$ cat src/rtl/score_tracker.sv
// Hit/score engine: a played note must match the target for HOLD_CYCLES consecutive
// cycles to earn a hit; tracks streak, combo multiplier, saturating score and high score.
module score_tracker #(
    parameter int HOLD_CYCLES = 4,
    parameter int BASE_POINTS = 10,
    parameter int STREAK_STEP = 4,
    parameter int MAX_MULT    = 4,
    parameter int SCORE_W     = 18,
    parameter int STREAK_W    = 8,
    parameter int OCTAVE_FOLD = 1,
    localparam int MULT_W     = $clog2(MAX_MULT + 1)
) (
    input  logic                clk,
    input  logic                reset,
    input  logic                target_load,
    input  logic [3:0]          target_note,
    input  logic [3:0]          played_note,
    input  logic                clear_score,
    output logic                hit,
    output logic                miss,
    output logic [STREAK_W-1:0] streak,
    output logic [MULT_W-1:0]   multiplier,
    output logic [SCORE_W-1:0]  score,
    output logic [SCORE_W-1:0]  high_score,
    output logic                new_high
);
    localparam int HOLD_W = $clog2(HOLD_CYCLES + 1);

    typedef enum logic [1:0] {IDLE, TRACK, DONE} state_e;

    state_e              state_q, state_d;
    logic [3:0]          target_q, target_d;
    logic [HOLD_W-1:0]   hold_q, hold_d;
    logic                hit_q, hit_d, miss_q, miss_d, new_high_q, new_high_d;
    logic [STREAK_W-1:0] streak_q, streak_d;
    logic [MULT_W-1:0]   mult_q, mult_d;
    logic [SCORE_W-1:0]  score_q, score_d, high_q, high_d;

    logic                match, hit_now;
    logic [SCORE_W:0]    score_sum;
    logic [SCORE_W-1:0]  score_sat;
    logic [STREAK_W-1:0] streak_inc;
    logic [31:0]         mult_calc;
    logic [MULT_W-1:0]   mult_new;

    // Octave folding lets the low C/D satisfy the high-octave targets 13/14.
    assign match = (target_q != 4'd0) &&
                   ((played_note == target_q) ||
                    ((OCTAVE_FOLD != 0) &&
                     (((target_q == 4'd13) && (played_note == 4'd1)) ||
                      ((target_q == 4'd14) && (played_note == 4'd3)))));

    assign hit_now = (state_q == TRACK) && match && (hold_q == HOLD_W'(HOLD_CYCLES - 1));

    // Score uses the multiplier in force before this hit bumps the streak.
    assign score_sum  = {1'b0, score_q} + (SCORE_W+1)'(BASE_POINTS * int'(mult_q));
    assign score_sat  = score_sum[SCORE_W] ? '1 : score_sum[SCORE_W-1:0];
    assign streak_inc = (streak_q == '1) ? streak_q : streak_q + STREAK_W'(1);
    assign mult_calc  = 32'(streak_inc) / 32'(STREAK_STEP) + 32'd1;
    assign mult_new   = (mult_calc > 32'(MAX_MULT)) ? MULT_W'(MAX_MULT) : MULT_W'(mult_calc);

    always_comb begin
        state_d    = state_q;
        target_d   = target_q;
        hold_d     = hold_q;
        hit_d      = 1'b0;
        miss_d     = 1'b0;
        new_high_d = 1'b0;
        streak_d   = streak_q;
        mult_d     = mult_q;
        score_d    = score_q;
        high_d     = high_q;

        if (state_q == TRACK) begin
            hold_d = match ? hold_q + HOLD_W'(1) : '0;
            if (hit_now) begin
                hit_d    = 1'b1;
                score_d  = score_sat;
                streak_d = streak_inc;
                mult_d   = mult_new;
                state_d  = DONE;
            end
        end

        // A load closes the window; only an unfinished TRACK window counts as a miss.
        if (target_load) begin
            target_d = target_note;
            hold_d   = '0;
            state_d  = (target_note != 4'd0) ? TRACK : IDLE;
            if ((state_q == TRACK) && !hit_now) begin
                miss_d   = 1'b1;
                streak_d = '0;
                mult_d   = MULT_W'(1);
            end
        end

        if (clear_score) begin
            score_d  = '0;
            streak_d = '0;
            mult_d   = MULT_W'(1);
        end

        if (score_q > high_q) begin
            high_d     = score_q;
            new_high_d = 1'b1;
        end
    end

    always_ff @(posedge clk or negedge reset) begin
        if (!reset) begin
            state_q    <= IDLE;
            target_q   <= '0;
            hold_q     <= '0;
            hit_q      <= 1'b0;
            miss_q     <= 1'b0;
            new_high_q <= 1'b0;
            streak_q   <= '0;
            mult_q     <= MULT_W'(1);
            score_q    <= '0;
            high_q     <= '0;
        end else begin
            state_q    <= state_d;
            target_q   <= target_d;
            hold_q     <= hold_d;
            hit_q      <= hit_d;
            miss_q     <= miss_d;
            new_high_q <= new_high_d;
            streak_q   <= streak_d;
            mult_q     <= mult_d;
            score_q    <= score_d;
            high_q     <= high_d;
        end
    end

    assign hit        = hit_q;
    assign miss       = miss_q;
    assign new_high   = new_high_q;
    assign streak     = streak_q;
    assign multiplier = mult_q;
    assign score      = score_q;
    assign high_score = high_q;
endmodule

$ cat config.mk
export PLATFORM = ihp-sg13g2
export DESIGN_NAME = score_tracker
export DESIGN_NICKNAME = d
export VERILOG_FILES = /design/src/rtl/score_tracker.sv
export SDC_FILE = /design/constraint.sdc
export NUM_CORES = 1
export LEC_CHECK = 0
export ABC_CLOCK_PERIOD_IN_PS = 1800
export BUFFER_PORTS_ARGS = -buffer_cell sg13g2_buf_4
export CAP_MARGIN = 20
export CORE_MARGIN = 20
export CORE_UTILIZATION = 53
export DETAILED_ROUTE_END_ITERATION = 16
export GPL_ROUTABILITY_DRIVEN = 0
export PLACE_DENSITY = 0.76
export SLEW_MARGIN = 20
export SYNTH_ARGS = -nofsm -noshare
export SYNTH_HDL_FRONTEND = slang
export SYNTH_SLANG_ARGS = --single-unit
$ cat constraint.sdc
create_clock -name clk -period 1.8 [get_ports clk]
set_clock_uncertainty 0.1 [all_clocks]
set_input_delay 0.36 -clock clk [delete_from_list [all_inputs] [get_ports clk]]
set_output_delay 0.36 -clock clk [all_outputs]
set_load 0.02 [all_outputs]
# Yosys cells after proc, flatten, opt, wreduce, memory -nomap -nowiden

Cells that the tools add are included.

Register bits after elaboration: 59
Latch bits: 0
RAM bits: 0
Memory bits (read-only): 0
Bits of input ports: 12
Output and inout bits: 50
Memories: 0

Add/sub/neg operators: 4
$mul: 1
Divide/modulo/power cells: 0
$lt $le $gt $ge: 2
Eq/ne operators: 8
Shift operators: 0
Mux-type cells: 28
Bitwise logic cells: 0
Reductions and logical operators: 17

Operator list:

| kind                                                          | number |
|---|---|
| 2-to-1 mux 18 bit                                             | 4 |
| 2-to-1 mux 8 bit                                              | 6 |
| 2-to-1 mux 3 bit                                              | 9 |
| adder 18 x 7 -> 19 bit                                        | 1 |
| greater-than comparator 18 bit                                | 1 |
| adder 8 x 1 -> 8 bit, second input constant                   | 1 |
| == test 4 bit, second input constant                          | 2 |
| == test 8 bit, second input constant                          | 1 |
| nonzero test 2 bit                                            | 4 |
| nonzero test 4 bit                                            | 2 |
| adder 6 x 1 -> 7 bit, second input constant                   | 1 |
| greater-than comparator 7 x 3 -> 1 bit, second input constant | 1 |
| logical AND 1 bit                                             | 6 |
| multiplier 3 x 3 -> 6 bit, first input constant               | 1 |
| 2-to-1 mux 1 bit                                              | 6 |
| 2-to-1 mux 2 bit                                              | 3 |
| == test 4 x 1 -> 1 bit, second input constant                 | 1 |
| == test 4 x 2 -> 1 bit, second input constant                 | 1 |
| == test 4 bit                                                 | 1 |
| AND reduction 2 bit                                           | 2 |
| adder 3 x 1 -> 3 bit, second input constant                   | 1 |
| == test 3 x 2 -> 1 bit, second input constant                 | 1 |
| == test 2 x 1 -> 1 bit, second input constant                 | 1 |
| logical OR 1 bit                                              | 2 |
| zero test 1 bit                                               | 1 |

# Longest topological paths before layout

Gate-level depths: netlist (run 1).

Depth in word-level cells: 12
Gate-level depth with buffers: 12
Depth with buffers taken out: 8

# Worst setup path after synthesis (run 1)

No wires, ideal clock.

Path kind: register to register
Start: register mult_q[1] (netlist: multiplier[1])
End: register score_q[13] (netlist: score[13])
Library setup time: 122 ps
Arrival: 1,413 ps
Required time: 1,578 ps
Path slack: 165 ps
Stages on the path, launching flop included: 11
Period minus slack after synthesis: 1,635 ps
Cell sequence: dfrbpq_1 buf_2 nor2b_1 buf_1 a21o_1 a21oi_1 a21oi_2 and2_1 buf_1 and4_1 mux2_1

Cells in the longest elaborated chain, start to end: 6

RTL lines:

| item                      | line | text |
|---|---|---|
| start: declaration        | 36   | `logic [MULT_W-1:0] mult_q, mult_d;` |
| start signal: assignment  | 129  | `mult_q <= mult_d;` |
| multiplier 3 x 3 -> 6 bit | 56   | `assign score_sum = {1'b0, score_q} + (SCORE_W+1)'(BASE_POINTS * int'(mult_q));` |
| adder 18 x 7 -> 19 bit    | 56   |  |
| 2-to-1 mux 18 bit         | 57   | `assign score_sat = score_sum[SCORE_W] ? '1 : score_sum[SCORE_W-1:0];` |
| 2-to-1 mux 18 bit         | 76   | `if (hit_now) begin` |
| 2-to-1 mux 18 bit         | 74   | `if (state_q == TRACK) begin` |
| 2-to-1 mux 18 bit         | 97   | `if (clear_score) begin` |
| end signal: assignment    | 130  | `score_q <= score_d;` |
| end: declaration          | 37   | `logic [SCORE_W-1:0] score_q, score_d, high_q, high_d;` |

No other way between the ends. The select of a mux whose other input is x is not followed.
A chain may end at the register's enable or synchronous reset.

# Worst setup path after layout (run 1)

Start: register target_q[2]
End: register streak_q[7] (netlist: streak[7])

Cells in the longest elaborated chain, start to end: 12
Elaborated cells between the ends (all ways): 18
Classes of those cells: 3 x eq/ne; 5 x mux; 10 x reduce/logical

RTL lines:

| item                                                         | line   | text |
|---|---|---|
| start: declaration                                           | 32     | `logic [3:0] target_q, target_d;` |
| start signal: assignment                                     | 123    | `target_q <= target_d;` |
| == test 4 bit, on equally long branches                      | 50, 51 |  |
| logical AND 1 bit, on equally long branches                  | 50, 51 |  |
| logical OR 1 bit                                             | 50     | `(((target_q == 4'd13) && (played_note == 4'd1)) \|\|` |
| logical OR 1 bit                                             | 48     | `((played_note == target_q) \|\|` |
| logical AND 1 bit (*)                                        | 47     | `assign match = (target_q != 4'd0) &&` |
| logical AND 1 bit (*) (2 in a row)                           | 53     | `assign hit_now = (state_q == TRACK) && match && (hold_q == HOLD_W'(HOLD_CYCLES - 1));` |
| 2-to-1 mux 8 bit / zero test 1 bit (equally long branches)   | 76, 90 |  |
| 2-to-1 mux 8 bit / logical AND 1 bit (equally long branches) | 74, 90 |  |
| 2-to-1 mux 8 bit                                             | 90     | `if ((state_q == TRACK) && !hit_now) begin` |
| 2-to-1 mux 8 bit (*)                                         | 86     | `if (target_load) begin` |
| 2-to-1 mux 8 bit (*)                                         | 97     |  |
| via streak_d[7]                                              | 35     | `logic [STREAK_W-1:0] streak_q, streak_d;` |
| end signal: assignment                                       | 128    | `streak_q <= streak_d;` |
| end: declaration                                             | 35     |  |

The timed path passes the listed nets; every way through them passes the cells marked *.

==> impl_metrics.ini, run 1 <==
[timing]
report.final.setup_viol = 0
final_hold_viol_count = 0
fin_crit_ps = 1710
fin_tns_setup_ps = 0
final_max_slew_viol_count = 0
period_share_pct = 95.1
hold_ws_ps = 89.1
worst_pin_slew_ps = 258
maxSlewHeadroom_pct = 89.7
drv_fanout = 1
max_freq_ghz = 0.584
rsz0062_at_grt = no

[synth]
seq_area_frac_synth_pct = 44.1
syn_area_per_cell_um2 = 15.5
synth_cell_types = 31
synth_top_area_share_pct = 44.1
synth_area_leaders = dfrbpq_1 (44%), mux2_1 (7.2%), a21oi_1 (5.7%)
syn_area_mm2 = 0.00655
synthCells = 423
netlist_top_cells_count = dfrbpq_1 (59), a21oi_1 (41), inv_1 (28), nand2_1 (27), o21ai_1 (27)
synth-main-ff-cell = dfrbpq_1
syn-num-nets = 435
synth-seq-cells = 59
synth_most_common_cell = dfrbpq_1
synth_top_cell_by_area = dfrbpq_1
ys_warn_count = 1

[detailed_routing]
metal3_length_mm = 5.54
drc = 0
wl_per_cell_um = 24.7
drtIter0Drc = 253
wl_metal2_mm = 6.98
drt-pass1-iter-count = 4
viasPerCell = 6.35
wl_metal4_um = 582
vias = 3367
drt_wl_total_mm = 13.1
antenna_left = 0

[power]
powerDensity_mw_per_mm2 = 405
cellLeakagePower_nw = 287
fin_total_pwr_mw = 3.24
vdd_drop_max_uv = 8030

[clock_tree]
cts_buffer_depth = 2
cts-root-buf = buf_4
htree_levels = 4
clkLatencyLatePin_ps = 330
cts_sinks = 59
hold_buffers = 0
tritoncts = done
path_clk_slew_ps = 30
cts_made_buffers = 17

[setup_path]
reg2reg_to = streak[7]
cp-end-kind = register
crit_fanout = 8
crit_path_cell_trace = nor2b_1 -> a21o_1 -> nand4_1 -> or2_1 -> inv_4 -> buf_1 -> buf_1 -> nand4_1 -> a21oi_1
r2r_start = target_q[2]
critical_path.max_stage_delay_ps = 250
path_class = register to register
critical_path_arrival_ps = 1810
crit_start = target_q[2]
r2r_cells = 9
worstPathRequired_ps = 1900
start_kind = register
r2r_setup_slack_ps = 90
cpMaxStageDelayCell = dfrbpq_1
endpoint = streak[7]

[layout]
nNetsFinal = 539
antenna_cells = 0
layout-drive-gt1-share_pct = 16.8
area_growth_pct = 22.4
fin_util_pct = 68.3
fillers = 557

[floorplanning]
pin_count = 62
start_util_pct = 55.8
rows = 28
core-area_mm2 = 0.0117
taps = 0
die_x_um = 151
die_area_mm2 = 0.0229
die_h_um = 151

[global_route]
grt_pass1_wl_mm = 20.9
grt_overflow = 0
grt_pass1_vias = 3246
antenna_found_initial = 0
track_usage_pct = 8.13
grt_max_degree = 17

[run_status]
failed_checks = max-fanout violations
status = complete, but fails checks

[worst_hold_path]
hold_class = input port to register

[placed_design]
port_buffers = 61
dp_hpwl_mm = 10.3

[job]
cap_violations = 0
==> through the flow <==
step           area [um2]  setup slack, ps  instances
2_1_floorplan        6550              165        423
3_3_place_gp         7540             88.0        504
3_5_place_dp         7540            -7.94        504
4_1_cts              7960             92.9        526
5_1_grt              8010             6.61        530
6_report             8010             88.4        530
==> critical path: cells and delay by family, from the launching register on <==
kind	cells	cell delay, ps
flip-flops	1	250
AND/OR/NAND/NOR	4	650
buffers and inverters	3	380
AO/OA/AOI/OAI	2	210
==> cells in the final DEF (no fill, tap or decap), drive strengths merged <==
master / n
a21o: 7
a21oi: 42
a221oi: 12
a22oi: 8
and2: 8
and3: 2
and4: 4
buf: 133
dfrbpq: 59
inv: 34
mux2: 26
nand2: 27
nand2b: 17
nand3: 12
nand3b: 4
nand4: 11
nor2: 23
nor2b: 22
nor3: 19
nor4: 2
o21ai: 27
or2: 4
or3: 1
or4: 3
xnor2: 16
xor2: 7
==> state kept, by name, summed over array words and instances (netlist names) <==
name        flops
streak          8
state_q         2
new_high        1
hold_q          3
hit             1
multiplier      3
target_q        4
miss            1
high_score     18
score          18
==> routing by layer <==
layer   share of wire [%]  GRT usage [%]  vias to the layer above
Metal2                 53           21.3                     1528
Metal4                4.4          0.246                        0
Metal5                  0              0                        -
Metal3                 42           12.1                      107
Metal1                  -              -                     1732
==> repair_timing <==
| item | 4_1_cts | 5_1_grt |
|---|---|---|
| setup endpoints to repair | 0 | 30 |
| setup buffers | 0 | 4 |
| gates resized for setup | 0 | 2 |
==> where the power goes <==
group / total [mW] / internal [mW] / switching [mW]
combinational: 0.321 / 0.168 / 0.152
clock: 1.05 / 0.676 / 0.374
sequential: 1.87 / 1.84 / 0.0332
==> cell families (layout without fill, tap and decap cells) <==
logic type | Yosys count | after routing | share of synthesized area, %
AND/OR/NAND/NOR | 159 | 159 | 22.0
AO/OA/AOI/OAI | 96 | 96 | 15.0
buffers and inverters | 60 | 167 | 6.62
flip-flops | 59 | 59 | 44.1
multiplexers | 26 | 26 | 7.20
XOR/XNOR | 23 | 23 | 5.10
==> how the worst min path moves through the flow <==
stage	endpoint	cells past startpoint	slack, ps	start
6_report	score[0]	2	90	clear_score
5_1_grt	score[4]	2	70	clear_score
4_1_cts	score[4]	2	80	clear_score
3_3_place_gp	state_q[1]	2	190	state_q[1]
3_5_place_dp	state_q[0]	2	210	state_q[0]
2_1_floorplan	state_q[1]	2	180	state_q[1]
==> cell type report <==
class	instances	area [um2]	share of cell area, %
Multi-Input combinational cell	304	3240	40.5
Sequential cell	59	2890	36.1
Timing Repair Buffer	116	1300	16.2
Clock buffer	17	392	4.89
Inverter	29	163	2.04
Clock inverter	5	27.2	0.340
Power figures use the tool's default switching activity.
==> inputs of run 2 (changes only) <==
Settings changed: ABC_AREA from default to 1, PLACE_DENSITY 0.76 to 0.77.
==> run 2 against run 1 <==
  * The flow finishes with violations (max-fanout violations, negative setup slack)
  * Sequential share of layout area up 0.52 points
  * Routed wire length grew 3.3%
  * Register-to-register slack worse by 120 ps
  * Cell count increased by 12%
  * Non-clock buffer count increased by 14
  * Largest power group unchanged
==> impl_metrics.ini, run 2 <==
[run_status]
status = complete, but fails checks
failed_checks = max-fanout violations, negative setup slack

[floorplanning]
pin_count = 62
start_util_pct = 55.8
die_area_mm2 = 0.0216
die_h_um = 147
rows = 27
core-area_mm2 = 0.0109
taps = 0
die_x_um = 147

[layout]
layout_common_cells = nand2_1 (107), inv_1 (70), buf_4 (67)
multi_input_area_mm2 = 0.00278
antenna_cells = 0
nNetsFinal = 603
area_growth_pct = 30.5
layout-drive-gt1-share_pct = 19.4
final_common_cell = nand2_1
final-seq-area_mm2 = 0.00290
stdcell_area_mm2 = 0.00792
fillers = 518

[timing]
final_hold_viol_count = 0
setup_ws_ps = -28.6
rsz0062_at_grt = yes
drv_fanout = 1
fin_tns_setup_ps = -28.6
period_share_pct = 102
final_max_slew_viol_count = 0
max_freq_ghz = 0.547
fin_crit_ps = 1830
worst_pin_slew_ps = 275
report.final.setup_viol = 1
maxSlewHeadroom_pct = 89.0

[synth]
ys_warn_count = 1
synthCells = 450
synth_cell_types = 26
synth_top_cell_by_area = dfrbpq_1
syn_area_mm2 = 0.00607
seq_area_frac_synth_pct = 47.6
synth_top_area_share_pct = 47.6
synth-seq-cells = 59
synth_most_common_cell = nand2_1
synth_area_leaders = dfrbpq_1 (48%), nand2_1 (14%), nand3_1 (6.1%)
syn-num-nets = 462
netlist_top_cells_count = nand2_1 (113), inv_1 (66), dfrbpq_1 (59), nand3_1 (41), nor2_1 (36)
syn_area_per_cell_um2 = 13.5
synth-main-ff-cell = dfrbpq_1

[global_route]
antenna_found_initial = 0
grtUsagemetal3_pct = 12.2
grtUsagemetal4_pct = 0.0428
grt_pass1_wl_mm = 20.5
grt_pass1_vias = 3263
grtUsagemetal2_pct = 22.6
busiest_layer = Metal2
grt_overflow = 0
grt_max_degree = 17
track_usage_pct = 8.39

[setup_path]
cpMaxStageDelayCell = dfrbpq_2
path_delay_family = buffers and inverters
worstPathRequired_ps = 1910
critical_path_arrival_ps = 1940
cp_common_cell = buf_1
cp-end-kind = register
crit_fanout = 5
critical_path.max_stage_delay_ps = 200
start_kind = register
path_class = register to register
crit_path_cell_trace = inv_4 -> nand2_2 -> buf_1 -> buf_1 -> buf_1 -> buf_1 -> buf_1 -> buf_1 -> buf_1 -> buf_1 -> buf_1 -> buf_1 -> buf_1 -> buf_1 -> buf_1 -> buf_1 -> buf_1 -> xnor2_1 -> a22oi_1 -> nand2_2
path_buf_inv = 16

[power]
vdd_drop_max_uv = 10000
cellLeakagePower_nw = 238
powerDensity_mw_per_mm2 = 432

[clock_tree]
tritoncts = done
cts_buffer_depth = 2
cts_sinks = 59
cts_made_buffers = 17
path_clk_slew_ps = 30
cts-root-buf = buf_4
htree_levels = 4
clkLatencyLatePin_ps = 330

[placed_design]
place_area_mm2 = 0.00718
port_buffers = 61
dp_hpwl_mm = 9.98

[detailed_routing]
drc = 0
wl_metal4_um = 943
wl_metal2_mm = 7.20
drt_wl_total_mm = 13.5
vias = 3517
drt-pass1-iter-count = 4
metal3_length_mm = 5.37
antenna_left = 0
viasPerCell = 5.92
wl_per_cell_um = 22.8
drtIter0Drc = 256

[job]
cap_violations = 0

[worst_hold_path]
hold_class = input port to register
-- run 2: power breakdown --
part / switching, mW / internal (mW)
Sequential: 0.0207 / 1.83
Combinational: 0.339 / 0.179
Clock: 0.379 / 0.677
-- run 2: what timing repair did --
action | CTS | global route
resized for setup | 1 | 24
gates cloned | 0 | 0
pin swaps | 0 | 7
hold buffers | 0 | 0
setup endpoints to repair | 12 | 36
setup buffers | 0 | 32
-- run 2: routing by layer --
layer	up-vias	part of all wire (%)
Metal5	-	0.17
Metal4	3	7.0
Metal3	152	40
Metal2	1575	53
Metal1	1787	-
-- run 2: kinds of logic (layout without fill, tap and decap cells) --
kind of cell,after synthesis,after routing,share of synthesized area (%)
buf+inv,76,220,7.30
flops,59,59,47.6
xor+xnor,11,11,2.63
simple gates,240,240,32.1
compound gates,64,64,10.4
-- run 2: layout make-up --
type                       instances  share of cell area [%]
sequential                        59                    36.6
multi-input combinational        315                    35.1
timing repair buffer             130                    18.2
clock buffer                      17                    4.95
inverter                          68                    4.79
clock inverter                     5                   0.344
-- run 2: path summary, 6_finish.rpt --
path	start	to	slack, ps	cells past startpoint
min reg2reg	state_q[0]	state_q[0]	200	2
min in group asynchronous	reset	streak[0]	120	1
max in group asynchronous	reset	score[17]	950	3
max reg2reg	multiplier[0]	score[2]	-30	20
max	multiplier[0]	score[2]	-30	20
min	target_load	state_q[1]	70	2
-- run 2: per-stage QoR --
| stage | util [%] | std cells | hold WS [ps] | worst slack, ps | power, mW |
|---|---|---|---|---|---|
| 6_report | 72.8 | 594 | 72.2 | -28.6 | 3.42 |
| 5_1_grt | 72.8 | 594 | 51.3 | -126 | 3.55 |
| 4_1_cts | 70.0 | 562 | 57.7 | 38.0 | 3.39 |
| 3_5_place_dp | 66.0 | 540 | 191 | -20.6 | 2.33 |
| 3_3_place_gp | 66.0 | 540 | 187 | -3.21 | 2.31 |
| 2_1_floorplan | - | 450 | 171 | 54.9 | 2.12 |
-- run 2: worst register-to-register path, stage by stage, from the launching register on --
cell      delay (ps)
dfrbpq_2         200
inv_4             40
nand2_2           60
buf_1             80
buf_1             70
buf_1             60
buf_1             60
buf_1             70
buf_1             70
buf_1             70
buf_1             80
buf_1             70
buf_1             60
buf_1             60
buf_1             60
buf_1             70
buf_1             70
buf_1             80
xnor2_1          100
a22oi_1          110
nand2_2           70
==> inputs of run 3 (changes only) <==
Settings changed: ABC_CLOCK_PERIOD_IN_PS 1800 to 1600, CAP_MARGIN 20 to 15, CORE_UTILIZATION 53 to 51, PLACE_DENSITY 0.77 to 0.78, SETUP_SLACK_MARGIN from default to 0.1.
Clock period 1.8 ns to 1.6 ns, I/O delays scaled along.
==> run 3 against run 2 <==
  * The run still ends with max-fanout violations, negative setup slack unresolved
  * Die area rose by 2.8%
  * Cell count increased by 15%
  * Clock power rose by 22%
  * Combinational power grew 120%
  * Cell area grew 15%
  * First-iteration DRC count up 83%
  * Via count up 14%
  * Critical path depth is 1 higher
  * Sequential share of layout area down 4.4 points
  * Largest cell class is now multi-input gates
  * Utilization up 6.6 points
  * Flip-flop and latch count stayed put
==> impl_metrics.ini, run 3 (synthesized netlist as in run 2, its figures left out) <==
[run_status]
status = complete, but fails checks
failed_checks = max-fanout violations, negative setup slack

[global_route]
grt_max_degree = 17
grt_overflow = 0
busiest_layer = Metal2
grt_pass1_wl_mm = 22.9
grt_pass1_vias = 3575
grtUsagemetal2_pct = 25.8
grtUsagemetal4_pct = 0.0845
track_usage_pct = 9.15
grtUsagemetal3_pct = 12.4
antenna_found_initial = 0

[clock_tree]
tritoncts = done
cts_sinks = 59
cts-root-buf = buf_4
clkLatencyLatePin_ps = 330
cts_made_buffers = 17
cts_buffer_depth = 2
path_clk_slew_ps = 30
htree_levels = 4

[setup_path]
path_class = register to register
worstPathRequired_ps = 1710
cp-end-kind = register
r2r_start = multiplier[0]
crit_start = multiplier[0]
r2r_setup_slack_ps = -260
crit_fanout = 4
start_kind = register
critical_path_arrival_ps = 1980

[floorplanning]
die_x_um = 149
core-area_mm2 = 0.0115
die_h_um = 149
taps = 0
rows = 28
start_util_pct = 52.8
pin_count = 62
die_area_mm2 = 0.0222

[power]
p_clk_share_pct = 28.6
vdd_drop_max_uv = 9750
p_int_mw = 3.49
switchingPower_mw = 1.02
power_frac_seq_pct = 46.2
fin_total_pwr_mw = 4.51
p_sw_share_pct = 22.7
power.share.combinational_pct = 25.2
cellLeakagePower_nw = 236
powerDensity_mw_per_mm2 = 495

[timing]
rsz0062_at_grt = yes
maxSlewHeadroom_pct = 91.3
final_max_slew_viol_count = 0
period_share_pct = 116
final_hold_viol_count = 0
drv_fanout = 1
setup_ws_ps = -263
report.final.setup_viol = 36
worst_pin_slew_ps = 219
max_freq_ghz = 0.537
fin_crit_ps = 1860

[detailed_routing]
vias = 4017
viasPerCell = 5.89
drt-pass1-iter-count = 4
drt_wl_total_mm = 15.9
drtIter0Drc = 468
drc = 0
wl_per_cell_um = 23.4
antenna_left = 0

[layout]
area_growth_pct = 50.2
layout_common_cells = buf_1 (125), nand2_1 (69), buf_4 (65)
antenna_cells = 0
stdcell_area_mm2 = 0.00912
final_common_cell = buf_1
layout-drive-gt1-share_pct = 32.0
fin_util_pct = 79.4
nNetsFinal = 681

[placed_design]
dp_hpwl_mm = 10.5
pre_cts_ws_ps = -115
port_buffers = 61
place_area_mm2 = 0.00758

[job]
cap_violations = 0

[worst_hold_path]
hold_class = input port to register
hp-start = target_load
run 3: area by class of cell:
cell class,instances,area (um2)
Timing Repair Buffer,208,2300
Multi-Input combinational cell,315,2970
Clock buffer,27,464
Clock inverter,5,27.2
Fill cell,435,2370
Sequential cell,59,2930
Inverter,68,417
run 3: path summary, 6_finish.rpt:
kind,to,cells after the start
min in group asynchronous,streak[1],1
max reg2reg,score[2],21
min,state_q[1],2
max,score[2],21
max in group asynchronous,high_score[8],3
min reg2reg,state_q[0],2
run 3: metal layers:
layer	up-vias	wire length (um)	part of all wire, %
Metal5	-	50	0.31
Metal4	13	1610	10
Metal3	274	6080	38
Metal2	1784	8200	51
Metal1	1946	-	-
run 3: power groups by stage:
stage | clock network, mW | logic [mW] | registers (mW)
CTS | 1.31 | 0.869 | 2.08
finish | 1.29 | 1.14 | 2.08
detailed placement | 0 | 0.625 | 2.10
global route | 1.38 | 1.20 | 2.08
floorplan | 0 | 0.314 | 2.11
global placement | 0 | 0.614 | 2.10
run 3: through the flow:
step	TNS, ps	instances	hold slack [ps]
global route	-8880	682	6.17
finish	-3520	682	24.6
global placement	-29.1	578	185
detailed placement	-2370	578	189
CTS	-320	650	12.8
floorplan	-583	450	171
run 3: repair_timing:
action | 4_1_cts | 5_1_grt
pin swaps | 12 | 19
resized for setup | 41 | 72
endpoints found under the setup margin | 42 | 51
hold buffers | 0 | 0
setup buffers | 40 | 32
run 3: critical path, cell delays in order (launching register included):
cell	delay, ps
dfrbpq_2	210
inv_4	40
nand2_2	50
buf_1	70
buf_1	70
buf_1	70
buf_1	60
buf_1	60
buf_1	60
buf_1	70
buf_1	80
buf_1	70
buf_1	70
buf_1	80
buf_1	60
buf_1	70
buf_1	70
buf_1	70
buf_1	80
xnor2_1	100
a22oi_1	100
nand2_2	60
